==> src/rtl/atmega_rng_adc_ctrl.sv <==
// rtl/atmega_rng_adc_ctrl.sv - ATmega-style ADC register block whose conversion source is an LFSR
// Firmware sees ADCL/ADCH/ADCSRA/ADCSRB/ADMUX with real conversion latency and ADC data read lock.

module atmega_rng_adc_ctrl #(
  parameter string                          PLATFORM          = "XILINX",
  parameter int                             BUS_ADDR_DATA_LEN = 8,
  parameter int                             RNG_BIT_NR        = 10,
  parameter int                             CHANNEL_NR        = 8,
  parameter logic [15:0]                    BANDGAP_VALUE     = 16'h15E,
  parameter logic [BUS_ADDR_DATA_LEN-1:0]   ADCL_ADDR         = 'h78,
  parameter logic [BUS_ADDR_DATA_LEN-1:0]   ADCH_ADDR         = 'h79,
  parameter logic [BUS_ADDR_DATA_LEN-1:0]   ADCSRA_ADDR       = 'h7A,
  parameter logic [BUS_ADDR_DATA_LEN-1:0]   ADCSRB_ADDR       = 'h7B,
  parameter logic [BUS_ADDR_DATA_LEN-1:0]   ADMUX_ADDR        = 'h7C
) (
  input  logic                         clk,
  input  logic                         rst,
  input  logic [BUS_ADDR_DATA_LEN-1:0] addr,
  input  logic                         wr,
  input  logic                         rd,
  input  logic [7:0]                   bus_in,
  output logic [7:0]                   bus_out,
  output logic                         int_o,
  input  logic                         int_ack
);

  localparam int N = RNG_BIT_NR;

  // Maximal-length Fibonacci tap masks for a left-shifting register
  localparam logic [15:0] TAPS =
      (N == 8)  ? 16'h00B8 :
      (N == 9)  ? 16'h0110 :
      (N == 10) ? 16'h0240 :
      (N == 11) ? 16'h0500 :
      (N == 12) ? 16'h0829 :
      (N == 13) ? 16'h100D :
      (N == 14) ? 16'h2015 :
      (N == 15) ? 16'h6000 :
                  16'hD008;

  localparam logic [4:0] CH_LIMIT = 5'(CHANNEL_NR);

  typedef enum logic {S_IDLE, S_CONV} state_t;

  state_t       state_q, state_d;
  logic [N-1:0] lfsr_q, lfsr_d;
  logic [N-1:0] result_q, result_d;
  logic         aden_q, aden_d;
  logic         adate_q, adate_d;
  logic         adif_q, adif_d;
  logic         adie_q, adie_d;
  logic [2:0]   adps_q, adps_d;
  logic [2:0]   adts_q, adts_d;
  logic [1:0]   refs_q, refs_d;
  logic         adlar_q, adlar_d;
  logic [3:0]   mux_q, mux_d;
  logic [3:0]   mux_lat_q, mux_lat_d;
  logic         lock_q, lock_d;
  logic [6:0]   presc_q, presc_d;
  logic [4:0]   tick_q, tick_d;
  logic         first_q, first_d;

  logic         lfsr_fb;
  logic         wr_adcsra, wr_adcsrb, wr_admux;
  logic         rd_adcl, rd_adch;
  logic [6:0]   div_m1;
  logic [4:0]   conv_len_m1;
  logic         adc_tick;
  logic [N-1:0] conv_value;
  logic [15:0]  res_ext;
  logic [15:0]  adc16;
  logic         adsc;
  logic         unused_platform;

  assign unused_platform = (PLATFORM == "XILINX");

  assign lfsr_fb   = ^(lfsr_q & TAPS[N-1:0]);
  assign wr_adcsra = wr && (addr == ADCSRA_ADDR);
  assign wr_adcsrb = wr && (addr == ADCSRB_ADDR);
  assign wr_admux  = wr && (addr == ADMUX_ADDR);
  assign rd_adcl   = rd && (addr == ADCL_ADDR);
  assign rd_adch   = rd && (addr == ADCH_ADDR);
  assign adsc      = (state_q == S_CONV);

  // ADPS=0 divides by 2 like ADPS=1
  always_comb begin
    div_m1 = 7'd1;
    case (adps_q)
      3'd2:    div_m1 = 7'd3;
      3'd3:    div_m1 = 7'd7;
      3'd4:    div_m1 = 7'd15;
      3'd5:    div_m1 = 7'd31;
      3'd6:    div_m1 = 7'd63;
      3'd7:    div_m1 = 7'd127;
      default: div_m1 = 7'd1;
    endcase
  end

  assign conv_len_m1 = first_q ? 5'd24 : 5'd12;
  assign adc_tick    = (presc_q == div_m1);

  always_comb begin
    conv_value = '0;
    if ({1'b0, mux_lat_q} < CH_LIMIT) begin
      conv_value = lfsr_q;
    end else if (mux_lat_q == 4'hE) begin
      conv_value = BANDGAP_VALUE[N-1:0];
    end
  end

  assign res_ext = 16'(result_q);
  assign adc16   = adlar_q ? (res_ext << (16 - N)) : res_ext;
  assign int_o   = adif_q & adie_q;

  always_comb begin
    bus_out = 8'h00;
    if (rd && !rst) begin
      if (addr == ADCL_ADDR) begin
        bus_out = adc16[7:0];
      end else if (addr == ADCH_ADDR) begin
        bus_out = adc16[15:8];
      end else if (addr == ADCSRA_ADDR) begin
        bus_out = {aden_q, adsc, adate_q, adif_q, adie_q, adps_q};
      end else if (addr == ADCSRB_ADDR) begin
        bus_out = {5'b00000, adts_q};
      end else if (addr == ADMUX_ADDR) begin
        bus_out = {refs_q, adlar_q, 1'b0, mux_q};
      end
    end
  end

  always_comb begin
    lfsr_d    = {lfsr_q[N-2:0], lfsr_fb};
    state_d   = state_q;
    result_d  = result_q;
    aden_d    = aden_q;
    adate_d   = adate_q;
    adif_d    = adif_q;
    adie_d    = adie_q;
    adps_d    = adps_q;
    adts_d    = adts_q;
    refs_d    = refs_q;
    adlar_d   = adlar_q;
    mux_d     = mux_q;
    mux_lat_d = mux_lat_q;
    lock_d    = lock_q;
    presc_d   = presc_q;
    tick_d    = tick_q;
    first_d   = first_q;

    if (wr_adcsra) begin
      aden_d  = bus_in[7];
      adate_d = bus_in[5];
      adie_d  = bus_in[3];
      adps_d  = bus_in[2:0];
      if (!bus_in[7]) begin
        first_d = 1'b1;
      end
    end
    if (wr_adcsrb) begin
      adts_d = bus_in[2:0];
    end
    if (wr_admux) begin
      refs_d  = bus_in[7:6];
      adlar_d = bus_in[5];
      mux_d   = bus_in[3:0];
    end

    if (rd_adcl) begin
      lock_d = 1'b1;
    end else if (rd_adch) begin
      lock_d = 1'b0;
    end

    // Clear first so a completion on the same edge sets ADIF again
    if ((wr_adcsra && bus_in[4]) || int_ack) begin
      adif_d = 1'b0;
    end

    case (state_q)
      S_IDLE: begin
        if (wr_adcsra && bus_in[7] && bus_in[6]) begin
          state_d   = S_CONV;
          mux_lat_d = mux_q;
          presc_d   = '0;
          tick_d    = '0;
        end
      end
      S_CONV: begin
        if (wr_adcsra && !bus_in[7]) begin
          state_d = S_IDLE;
        end else if (adc_tick) begin
          presc_d = '0;
          if (tick_q == conv_len_m1) begin
            if (!lock_q) begin
              result_d = conv_value;
            end
            adif_d  = 1'b1;
            first_d = 1'b0;
            if (adate_q && (adts_q == 3'b000)) begin
              mux_lat_d = mux_q;
              tick_d    = '0;
            end else begin
              state_d = S_IDLE;
            end
          end else begin
            tick_d = tick_q + 5'd1;
          end
        end else begin
          presc_d = presc_q + 7'd1;
        end
      end
      default: state_d = S_IDLE;
    endcase
  end

  always_ff @(posedge clk or posedge rst) begin
    if (rst) begin
      state_q   <= S_IDLE;
      lfsr_q    <= '1;
      result_q  <= '0;
      aden_q    <= 1'b0;
      adate_q   <= 1'b0;
      adif_q    <= 1'b0;
      adie_q    <= 1'b0;
      adps_q    <= '0;
      adts_q    <= '0;
      refs_q    <= '0;
      adlar_q   <= 1'b0;
      mux_q     <= '0;
      mux_lat_q <= '0;
      lock_q    <= 1'b0;
      presc_q   <= '0;
      tick_q    <= '0;
      first_q   <= 1'b1;
    end else begin
      state_q   <= state_d;
      lfsr_q    <= lfsr_d;
      result_q  <= result_d;
      aden_q    <= aden_d;
      adate_q   <= adate_d;
      adif_q    <= adif_d;
      adie_q    <= adie_d;
      adps_q    <= adps_d;
      adts_q    <= adts_d;
      refs_q    <= refs_d;
      adlar_q   <= adlar_d;
      mux_q     <= mux_d;
      mux_lat_q <= mux_lat_d;
      lock_q    <= lock_d;
      presc_q   <= presc_d;
      tick_q    <= tick_d;
      first_q   <= first_d;
    end
  end

endmodule
==> config.mk <==
export PLATFORM = ihp-sg13g2
export DESIGN_NAME = atmega_rng_adc_ctrl
export DESIGN_NICKNAME = d
export VERILOG_FILES = /design/src/rtl/atmega_rng_adc_ctrl.sv
export SDC_FILE = /design/constraint.sdc
export NUM_CORES = 1
export LEC_CHECK = 0
export BUFFER_PORTS_ARGS = -buffer_cell sg13g2_buf_2
export CAP_MARGIN = 40
export CELL_PAD_IN_SITES_DETAIL_PLACEMENT = 0
export CELL_PAD_IN_SITES_GLOBAL_PLACEMENT = 2
export CORE_MARGIN = 20
export CORE_UTILIZATION = 37
export DETAILED_ROUTE_END_ITERATION = 16
export PLACE_DENSITY = 0.82
export SLEW_MARGIN = 20
export SYNTH_ARGS = -nofsm -noshare
export SYNTH_HDL_FRONTEND = slang
export SYNTH_SLANG_ARGS = --single-unit
==> constraint.sdc <==
create_clock -name clk -period 2.7 [get_ports clk]
set_input_delay 0.135 -clock clk [delete_from_list [all_inputs] [get_ports clk]]
set_output_delay 0.135 -clock clk [all_outputs]
set_load 0.02 [all_outputs]
* After elaboration in Yosys (flattened, before gate mapping) *
Cells that the tools add are included.

operators by class
  div/mod/pow operators = 0
  reduce and logical (&&, ||, !) cells = 21
  $mul = 0
  bitwise gates (word level) = 4
  order comparisons = 1
  $add $sub $neg = 2
  multiplexer cells = 46
  equality and inequality tests = 20
  shifts and indexed selects = 0

operators by type and width
  operator               number
  $mux W8                6
  $pmux W7 S6            1
  $eq A8 B7 Y1 const B   5
  $mux W5                6
  $mux W7                3
  $mux W4                5
  $mux W1                18
  $mux W16               1
  $pmux W7 S2            1
  $eq A3 B3 Y1 const B   4
  $logic_and A1 B1 Y1    11
  $mux W10               1
  $pmux W5 S2            1
  $reduce_and A5 Y1      2
  $reduce_xor A10 Y1     1
  $mux W9                1
  $pmux W4 S2            1
  $add A7 B1 Y7 const B  1
  $eq A7 B7 Y1           1
  $eq A3 B2 Y1 const B   2
  $ne A2 B1 Y1 const B   3
  $add A5 B1 Y5 const B  1
  $eq A5 B5 Y1           1
  $eq A4 B4 Y1 const B   1
  other kinds (12)       16

word-level totals
  memory bits (writable) = 0
  input bits = 21
  flip-flop bits (word level) = 56
  word-level logic and storage cells = 111
  latch bits = 0
  ROM bits = 0
  output and inout port bits = 9
  memories = 0

* Logic depth before layout (Yosys ltp) *
Gate-level depths: netlist (run 1).

  depth after elaboration = 9
  mapped depth = 9

* Worst setup path before layout (run 1) *
OpenSTA, ideal clock, no wires.

  path type = in2out
  from = in rst
  to = out bus_out[2]
  slack = 921 ps
  cell stages on the path = 3
  arrival = 1644 ps
  buffers on the path = 0
  required time = 2565 ps
  cell sequence = inv_1 -> nand2_1 -> a21oi_1

between the ends
  cells in the longest elaborated chain, start to end = 3

RTL lines
  item                               RTL line  source
  start: declaration                 17        input logic rst,
  $logic_not A1 Y1 (no source line)  n/a
  $logic_and A1 B1 Y1                117       if (rd && !rst) begin
  $mux W8                            117
  end: declaration                   22        output logic [7:0] bus_out,

Every way passes these cells.

* Worst setup path in the final report (run 1) *
  from = reg adps_q[1]
  to = reg result_q[2]

between the ends
  cells in the longest elaborated chain, start to end = 4
  elaborated cells between the ends (all ways) = 9

RTL lines
  item                                                 RTL line  source
  start: declaration                                   52        logic [2:0] adps_q, adps_d;
  start signal: assignment                             244       adps_q <= adps_d;
  $eq A3 B3 Y1 / $eq A3 B2 Y1 (equally long branches)  88        case (adps_q)
  $pmux W7 S6 *                                        88
  $eq A7 B7 Y1 *                                       100       assign adc_tick = (presc_q == div_m1);
  $reduce_and A5 Y1 (no source line) *                 n/a
  end signal: assignment                               239       result_q <= result_d;
  end: declaration                                     47        logic [N-1:0] result_q, result_d;

Mark *: on every way between the ends. The rest lies on a longest branch, timed or not.
A chain may end at the register's enable or synchronous reset.

==> out/metrics.yaml, run 1 <==
synth:
  synth_warnings: 1
  ys_ff_latch: 56
  ys_seq_area_frac: 0.538
  ys_types: 29
  synth_nets: 293
  post_synth_inst_count: 272
  synth_area_um2: 5100
  synth.avg_cell_area_um2: 18.7
  synthFlopType: "dfrbpq_1"
worst_setup_path:
  crit_path_top_delay_cell: "buf_1"
  critPathRequiredTime_ns: 2.82
  path_cells: "mux2_1, nor3_1, a21o_1, nand2_1, nor3_1, buf_1, mux2_1"
  r2r-start: "adps_q[1]$_DFFE_PP0P_"
  r2r_slack_ns: 1.05
  path_class: "flip-flop to flip-flop"
  cpPeakStageDelay_ns: 0.29
  critPathArrivalTime_ns: 1.77
  crit_path_end_kind: "flip-flop"
  worstSetupStartpointType: "flip-flop"
  cpLargestDelayFamily: "simple AND/OR/NAND/NOR gates"
  rr_endpoint: "result_q[2]$_DFFE_PP0P_"
  worst-path-buf-inv: 1
  reg2regPathDepth: 7
  cp_max_fo: 8
drt:
  via_per_inst: 6.67
  routed_wl_um: 9260
  firstDrtPassIters: 4
  drc_errors: 0
  drt_iter0_markers: 61
  ant_nets: 0
  vias: 2088
  routedWlPerCell_um: 29.6
sta:
  fin_crit_sh: 0.612
  maxSlewHeadroom: 0.733
  skew_ns: 0.00695
  clock.fmax_mhz: 606
  worst_slew_pin_slew_ns: 0.670
  hold_viol: 0
  setup-violations-final: 0
  drv_slew: 0
  whs_ns: 0.0890
  finalCriticalPeriod_ns: 1.65
  drv_fanout: 0
  rsz0062_at_grt: "false"
  finalSetupTns_ns: 0
grt:
  antenna_found_initial: 0
  grt_pass1_wl_um: 14800
  grt_pass1_vias: 2339
  grt_usage: 0.0541
  grt_overflow: 0
  grt_max_degree: 9
final_layout:
  multi_input_area_um2: 2170
  fillers: 807
  drive_gt1_frac: 0.141
  syn2layout_area_growth_pct: 7.87
  diodes: 0
  regArea_um2: 2740
  final_nets: 336
clocking:
  clkTransAtPathRegs_ns: 0.05
  htree_levels: 3
  clk_latency_ns: 0.24
  cts_buffers: 9
  cts_setup_buffers: 0
  cts_buffer_depth: 2
  clockRootBuffer: "buf_4"
  cts_hold_buf: 0
  postCtsResizedCells: 0
  cts_num_sinks: 56
  cts_tree: "done"
placement:
  portBuffers: 29
  routabilityCongestion: 0.514
  dp_hpwl_um: 7220
floorplanning:
  core_um2: 13300
  die_h_um: 157
  nWellTaps: 0
  rows: 30
  io_pins: 30
  fp.dieW_um: 157
  initial_utilization: 0.384
  die-area_um2: 24800
power:
  p_leak_nw: 510
  p_per_area_nw_per_um2: 310
  total_power_w: 0.00171
  ir_drop_mv: 2.06
worst_hold_path:
  holdPathEnd: "adif_q$_DFF_PP0_"
  hold_depth: 3
  hold_path_startpoint: "int_ack"
  hold_class: "input port to flip-flop"
job:
  maxCapViolCount: 0
status:
  status: "completed"
worst reg2reg max path: cells and delay by family (launching register included):
family / cells / stage delay [ns]
buf+inv: 1 / 0.29
compound gates: 1 / 0.13
flops: 1 / 0.27
simple gates: 3 / 0.44
mux: 2 / 0.40
cells in the mapped netlist, types with 3 or more instances:
library cell	instances	share of area
a21oi_1	11	0.020
a221oi_1	5	0.014
a22oi_1	16	0.034
and2_1	5	0.0089
buf_1	4	0.0057
buf_2	4	0.0071
dfrbpq_1	56	0.54
inv_1	19	0.020
mux2_1	37	0.13
nand2_1	19	0.027
nand2b_1	3	0.0053
nand3_1	6	0.011
nand3b_1	4	0.010
nand4_1	3	0.0064
nor2_1	21	0.030
nor2b_1	6	0.011
nor3_1	5	0.0089
nor4_1	7	0.015
o21ai_1	14	0.025
or2_1	7	0.012
xnor2_1	8	0.023
through the flow:
stage | instance area (µm²) | setup WS, ns | util | cells
after floorplan | 5100 | 0.921 | - | 272
after CTS | 5500 | 1.02 | 0.414 | 313
after global routing | 5500 | 0.842 | 0.414 | 313
final | 5500 | 1.05 | 0.414 | 313
after global placement | 5370 | 0.995 | 0.404 | 304
after detailed placement | 5370 | 0.975 | 0.404 | 304
worst max-delay path by stage:
stage                     startpoint                      end  cells past startpoint
6_report       adps_q[1]$_DFFE_PP0P_  result_q[2]$_DFFE_PP0P_                      7
5_1_grt                      addr[7]               bus_out[1]                      8
2_1_floorplan                    rst               bus_out[2]                      3
3_3_place_gp                 addr[7]    tick_q[4]$_DFFE_PP0P_                      8
3_5_place_dp                 addr[7]    tick_q[4]$_DFFE_PP0P_                      8
4_1_cts                      addr[7]               bus_out[1]                      8
sequential cells by signal, summed over array words and instances (netlist names):
register   cells
lfsr_q        10
mux_q          4
lock_q         1
first_q        1
tick_q         5
aden_q         1
presc_q        7
adlar_q        1
mux_lat_q      4
adsc           1
result_q      10
adts_q         3
adif_q         1
refs_q         2
adie_q         1
adps_q         3
adate_q        1
cell type report:
class | instances | area share
clock buffer | 9 | 0.0238
sequential | 56 | 0.499
timing repair buffer | 41 | 0.0637
inverter | 19 | 0.0188
multi-input combinational | 188 | 0.395
power by group:
| part | internal [W] | switching [W] |
|---|---|---|
| registers | 0.00119 | 0.0000426 |
| logic | 0.0000790 | 0.0000951 |
| clock network | 0.000123 | 0.000175 |
layout by cell type, fill, tap and decap left out, drive strengths merged, types with 4 or more instances in the layout:
master	count
a22oi	16
or2	7
and2	5
dfrbpq	56
inv	19
o21ai	14
nand3	6
nand3b	4
a21oi	13
nor2b	6
mux2	37
a221oi	5
nor3	5
buf	50
nor2	21
xnor2	8
nor4	9
nand2	20
cell families after synthesis:
| family | Yosys count | synth area share |
|---|---|---|
| compound gates | 50 | 0.103 |
| xor+xnor | 8 | 0.0228 |
| buf+inv | 28 | 0.0360 |
| flops | 56 | 0.538 |
| mux | 37 | 0.132 |
| simple gates | 93 | 0.168 |
metal layers:
metal / vias up / track usage / wire [µm]
Metal3: 7 / 0.0990 / 4790
Metal5: - / 0 / 0
Metal4: 0 / 0 / 36
Metal2: 987 / 0.119 / 4430
Metal1: 1094 / - / -
Power figures use the tool's default switching activity.
==> run 2, diff against run 1 <==
PLACE_DENSITY = 0.85   (was 0.82)
clock period = 1.35 ns   (was 2.7 ns; I/O delays follow)
==> out/metrics.yaml, run 2 (synthesized netlist as in run 1, its figures left out) <==
floorplanning:
  nWellTaps: 0
  fp.dieW_um: 157
  die_h_um: 157
  initial_utilization: 0.384
  rows: 30
  die-area_um2: 24800
  core_um2: 13300
  io_pins: 30
sta:
  drv_slew: 0
  finalCriticalPeriod_ns: 1.30
  skew_ns: 0.00465
  hold_viol: 0
  whs_ns: 0.0299
  setup-violations-final: 0
  rsz0062_at_grt: "true"
  maxSlewHeadroom: 0.841
  worst_slew_pin_slew_ns: 0.398
  fin_crit_sh: 0.960
  clock.fmax_mhz: 772
  drv_fanout: 0
  finalSetupTns_ns: 0
clocking:
  clockRootBuffer: "buf_4"
  cts_buffer_depth: 2
  clkTransAtPathRegs_ns: 0.05
  cts_buffers: 9
  cts_hold_buf: 0
  cts_num_sinks: 56
  clk_latency_ns: 0.24
  cts_tree: "done"
  htree_levels: 3
drt:
  routed_wl_um: 9310
  ant_nets: 0
  drt_iter0_markers: 119
  via_per_inst: 6.35
  vias: 2171
  firstDrtPassIters: 4
  drc_errors: 0
  routedWlPerCell_um: 27.2
final_layout:
  layout_commonest_cell: "dfrbpq_1"
  syn2layout_area_growth_pct: 13.7
  final_nets: 365
  reg_top3: "lfsr_q x10, result_q x10, presc_q x7"
  fin_util: 0.436
  drive_gt1_frac: 0.181
  diodes: 0
  final_cell_mix: "51 x dfrbpq_1, 37 x mux2_1, 35 x buf_2"
worst_hold_path:
  hold_class: "input port to flip-flop"
  hold_depth: 3
worst_setup_path:
  critPathArrivalTime_ns: 1.42
  cp_max_fo: 7
  path_class: "flip-flop to flip-flop"
  crit_path_end_kind: "flip-flop"
  critPathRequiredTime_ns: 1.48
  reg2regPathDepth: 8
  worstSetupStartpointType: "flip-flop"
grt:
  grt_pass1_vias: 2355
  grt_usage: 0.0532
  antenna_found_initial: 0
  grt_overflow: 0
  grt_pass1_wl_um: 14700
  grt_max_degree: 9
power:
  p_leak_nw: 493
  p_per_area_nw_per_um2: 592
  ir_drop_mv: 4.44
  total_power_w: 0.00343
job:
  maxCapViolCount: 0
placement:
  dp_hpwl_um: 7290
  portBuffers: 29
  routabilityCongestion: 0.520
status:
  status: "completed"
==> run 2: changes by cell type in the layout (fill, tap and decap cells not counted) <==
cell / previous run / this run
dfrbpq_1: 56 / 51
nor2b_2: 0 / 1
buf_2: 29 / 35
inv_1: 19 / 18
nor2b_1: 6 / 5
inv_2: 0 / 1
buf_8: 0 / 3
a21oi_2: 2 / 3
a21oi_1: 11 / 10
buf_1: 12 / 32
nor3_2: 0 / 1
nor3_1: 5 / 4
dfrbpq_2: 0 / 5
==> run 2: report_power, final <==
part / internal (W) / switching [W] / total [W]
Clock: 0.000246 / 0.000341 / 0.000587
Combinational: 0.000178 / 0.000210 / 0.000388
Sequential: 0.00238 / 0.0000743 / 0.00246
==> run 2: final cells by class <==
cell class                      instances  area (µm²)
Fill cell                             805        7490
Sequential cell                        56        2750
Multi-Input combinational cell        188        2190
Timing Repair Buffer                   70         621
Clock buffer                            9         131
Inverter                               19         105
==> run 2: per-stage QoR <==
stage	std cells	cell area [µm²]	setup WS [ns]
finish	342	5800	0.0546
global route	342	5800	-0.0334
CTS	339	5710	0.0249
detailed placement	329	5580	-0.00343
global placement	329	5580	-0.0180
floorplan	272	5100	0.0127
==> run 2: critical path, cell delays in order (launching register included) <==
cell      delay, ns
dfrbpq_2       0.22
o21ai_1        0.12
mux2_1         0.20
buf_2          0.08
nand3b_1       0.11
nor3_2         0.08
buf_2          0.12
buf_8          0.10
mux2_1         0.16
==> run 2: worst paths after layout <==
check	startpoint	to	slack [ns]
max	adps_q[1]$_DFFE_PP0P_	result_q[9]$_DFFE_PP0P_	0.05
min	int_ack	adif_q$_DFF_PP0_	0.03
max reg2reg	adps_q[1]$_DFFE_PP0P_	result_q[9]$_DFFE_PP0P_	0.05
min reg2reg	lfsr_q[3]$_DFF_PP1_	lfsr_q[4]$_DFF_PP1_	0.21
max in group asynchronous	rst	presc_q[2]$_DFFE_PP0P_	0.74
min in group asynchronous	rst	refs_q[1]$_DFFE_PP0P_	0.08
==> run 2: what timing repair did <==
item,4_1_cts,5_1_grt
resized for setup,0,13
setup buffers,1,3
setup endpoints to repair,4,24
pin swaps,1,5
==> run 2: metal layers <==
| layer | vias up | GRT usage | routed length [µm] |
|---|---|---|---|
| Metal1 | 1150 | - | - |
| Metal2 | 1003 | 0.117 | 4440 |
| Metal3 | 18 | 0.0972 | 4760 |
| Metal4 | 0 | 0 | 103 |
| Metal5 | - | 0 | 0 |
==> run 3, diff against run 2 <==
BUFFER_PORTS_ARGS = -buffer_cell sg13g2_buf_4   (was -buffer_cell sg13g2_buf_2)
GPL_TIMING_DRIVEN = 0   (was unset)
==> out/metrics.yaml, run 3 (synthesized netlist as in run 1, its figures left out) <==
drt:
  via_per_inst: 6.24
  routedWlPerCell_um: 28.2
  drt_iter0_markers: 59
  drc_errors: 0
  firstDrtPassIters: 4
  routed_wl_um: 9540
  ant_nets: 0
  vias: 2109
worst_setup_path:
  cp_max_fo: 8
  cpPeakStageDelay_ns: 0.26
  path_class: "flip-flop to flip-flop"
  crit_path_top_delay_cell: "dfrbpq_1"
  worst-path-buf-inv: 1
  crit_path_end_kind: "flip-flop"
  critPathRequiredTime_ns: 1.47
  critPathArrivalTime_ns: 1.47
  worstSetupStartpointType: "flip-flop"
  path_cells: "and4_1, a22oi_1, a21oi_2, nand4_1, o21ai_1, buf_2, mux2_1"
  cpLargestDelayFamily: "simple AND/OR/NAND/NOR gates"
clocking:
  cts_num_sinks: 56
  clk_latency_ns: 0.23
  cts_buffer_depth: 2
  htree_levels: 3
  clockRootBuffer: "buf_4"
  cts_buffers: 9
  clkTransAtPathRegs_ns: 0.05
  cts_tree: "done"
final_layout:
  reg_top3: "lfsr_q x10, result_q x10, presc_q x7"
  postLayoutCellArea_um2: 5990
  fin_util: 0.451
  syn2layout_area_growth_pct: 17.5
  final_cell_mix: "51 x dfrbpq_1, 42 x buf_4, 37 x mux2_1"
  layout_commonest_cell: "dfrbpq_1"
  drive_gt1_frac: 0.210
  final_nets: 361
  diodes: 0
floorplanning:
  fp.dieW_um: 157
  nWellTaps: 0
  core_um2: 13300
  die_h_um: 157
  initial_utilization: 0.384
  die-area_um2: 24800
  rows: 30
  io_pins: 30
sta:
  setup-violations-final: 0
  rsz0062_at_grt: "true"
  drv_slew: 0
  clock.fmax_mhz: 742
  fin_ws_ns: 0.00171
  finalCriticalPeriod_ns: 1.35
  worst_slew_pin_slew_ns: 0.404
  hold_viol: 0
  maxSlewHeadroom: 0.839
  skew_ns: 0.00521
  fin_crit_sh: 0.999
  drv_fanout: 0
placement:
  routabilityCongestion: 0.522
  portBuffers: 29
  dpl_cell_area_um2: 5620
  dp_hpwl_um: 7330
  pre_cts_ws_ns: -0.301
job:
  maxCapViolCount: 0
grt:
  grt_pass1_vias: 2343
  grt_overflow: 0
  grt_pass1_wl_um: 15200
  antenna_found_initial: 0
  grt_usage: 0.0551
  grt_max_degree: 9
status:
  status: "completed"
power:
  p_per_area_nw_per_um2: 577
  p_leak_nw: 486
  ir_drop_mv: 6.14
worst_hold_path:
  hold_class: "input port to flip-flop"
==> run 3: path summary, 6_finish.rpt <==
kind / startpoint / endpoint / slack (ns) / cells past startpoint
min in group asynchronous: rst / result_q[6]$_DFFE_PP0P_ / 0.22 / 3
hold reg to reg: lfsr_q[7]$_DFF_PP1_ / lfsr_q[8]$_DFF_PP1_ / 0.21 / 0
setup reg to reg: adps_q[2]$_DFFE_PP0P_ / mux_lat_q[3]$_DFFE_PP0P_ / 0.002 / 7
setup / recovery: adps_q[2]$_DFFE_PP0P_ / mux_lat_q[3]$_DFFE_PP0P_ / 0.002 / 7
hold / removal: bus_in[6] / adsc$_DFF_PP0_ / 0.03 / 3
max in group asynchronous: rst / adie_q$_DFFE_PP0P_ / 0.57 / 5
==> run 3: layer usage <==
layer	global-route usage	wire length, µm	part of all wire	vias up
Metal1	-	-	-	1147
Metal2	0.127	4760	0.50	929
Metal3	0.0965	4640	0.49	31
Metal4	0	132	0.014	2
Metal5	0	12	0.0013	-
==> run 3: report_power, final <==
part           total (W)  switching, W  internal [W]
Combinational   0.000401      0.000204      0.000197
Clock           0.000581      0.000335      0.000246
Sequential       0.00247     0.0000849       0.00239
==> run 3: layout make-up <==
cell class | instances | area (µm²)
fill | 788 | 7290
multi-input combinational | 188 | 2230
inverter | 19 | 105
sequential | 56 | 2750
clock buffer | 9 | 131
buffer | 8 | 78.0
timing repair buffer | 58 | 693
==> run 3: worst min-delay path, delay by kind of cell <==
kind	cells	cell delay (ns)
buf+inv	1	0.06
simple gates	2	0.10
==> run 3: repair_timing <==
item,in CTS,in global routing
setup buffers,8,6
hold endpoints to repair,0,1
hold buffers,0,1
cloned,0,0
pin swaps,8,10
resized for setup,12,12
setup endpoints to repair,29,31
==> run 3: metrics by stage <==
stage / hold WS, ns / std cells / power, W / TNS (ns)
5_1_grt: 0.00448 / 338 / 0.00358 / -1.40
4_1_cts: 0.0171 / 332 / 0.00343 / -0.0370
2_1_floorplan: 0.176 / 272 / 0.00273 / 0
6_report: 0.0315 / 338 / 0.00345 / 0
3_5_place_dp: 0.197 / 315 / 0.00285 / -6.76
3_3_place_gp: 0.196 / 301 / 0.00284 / -3.83
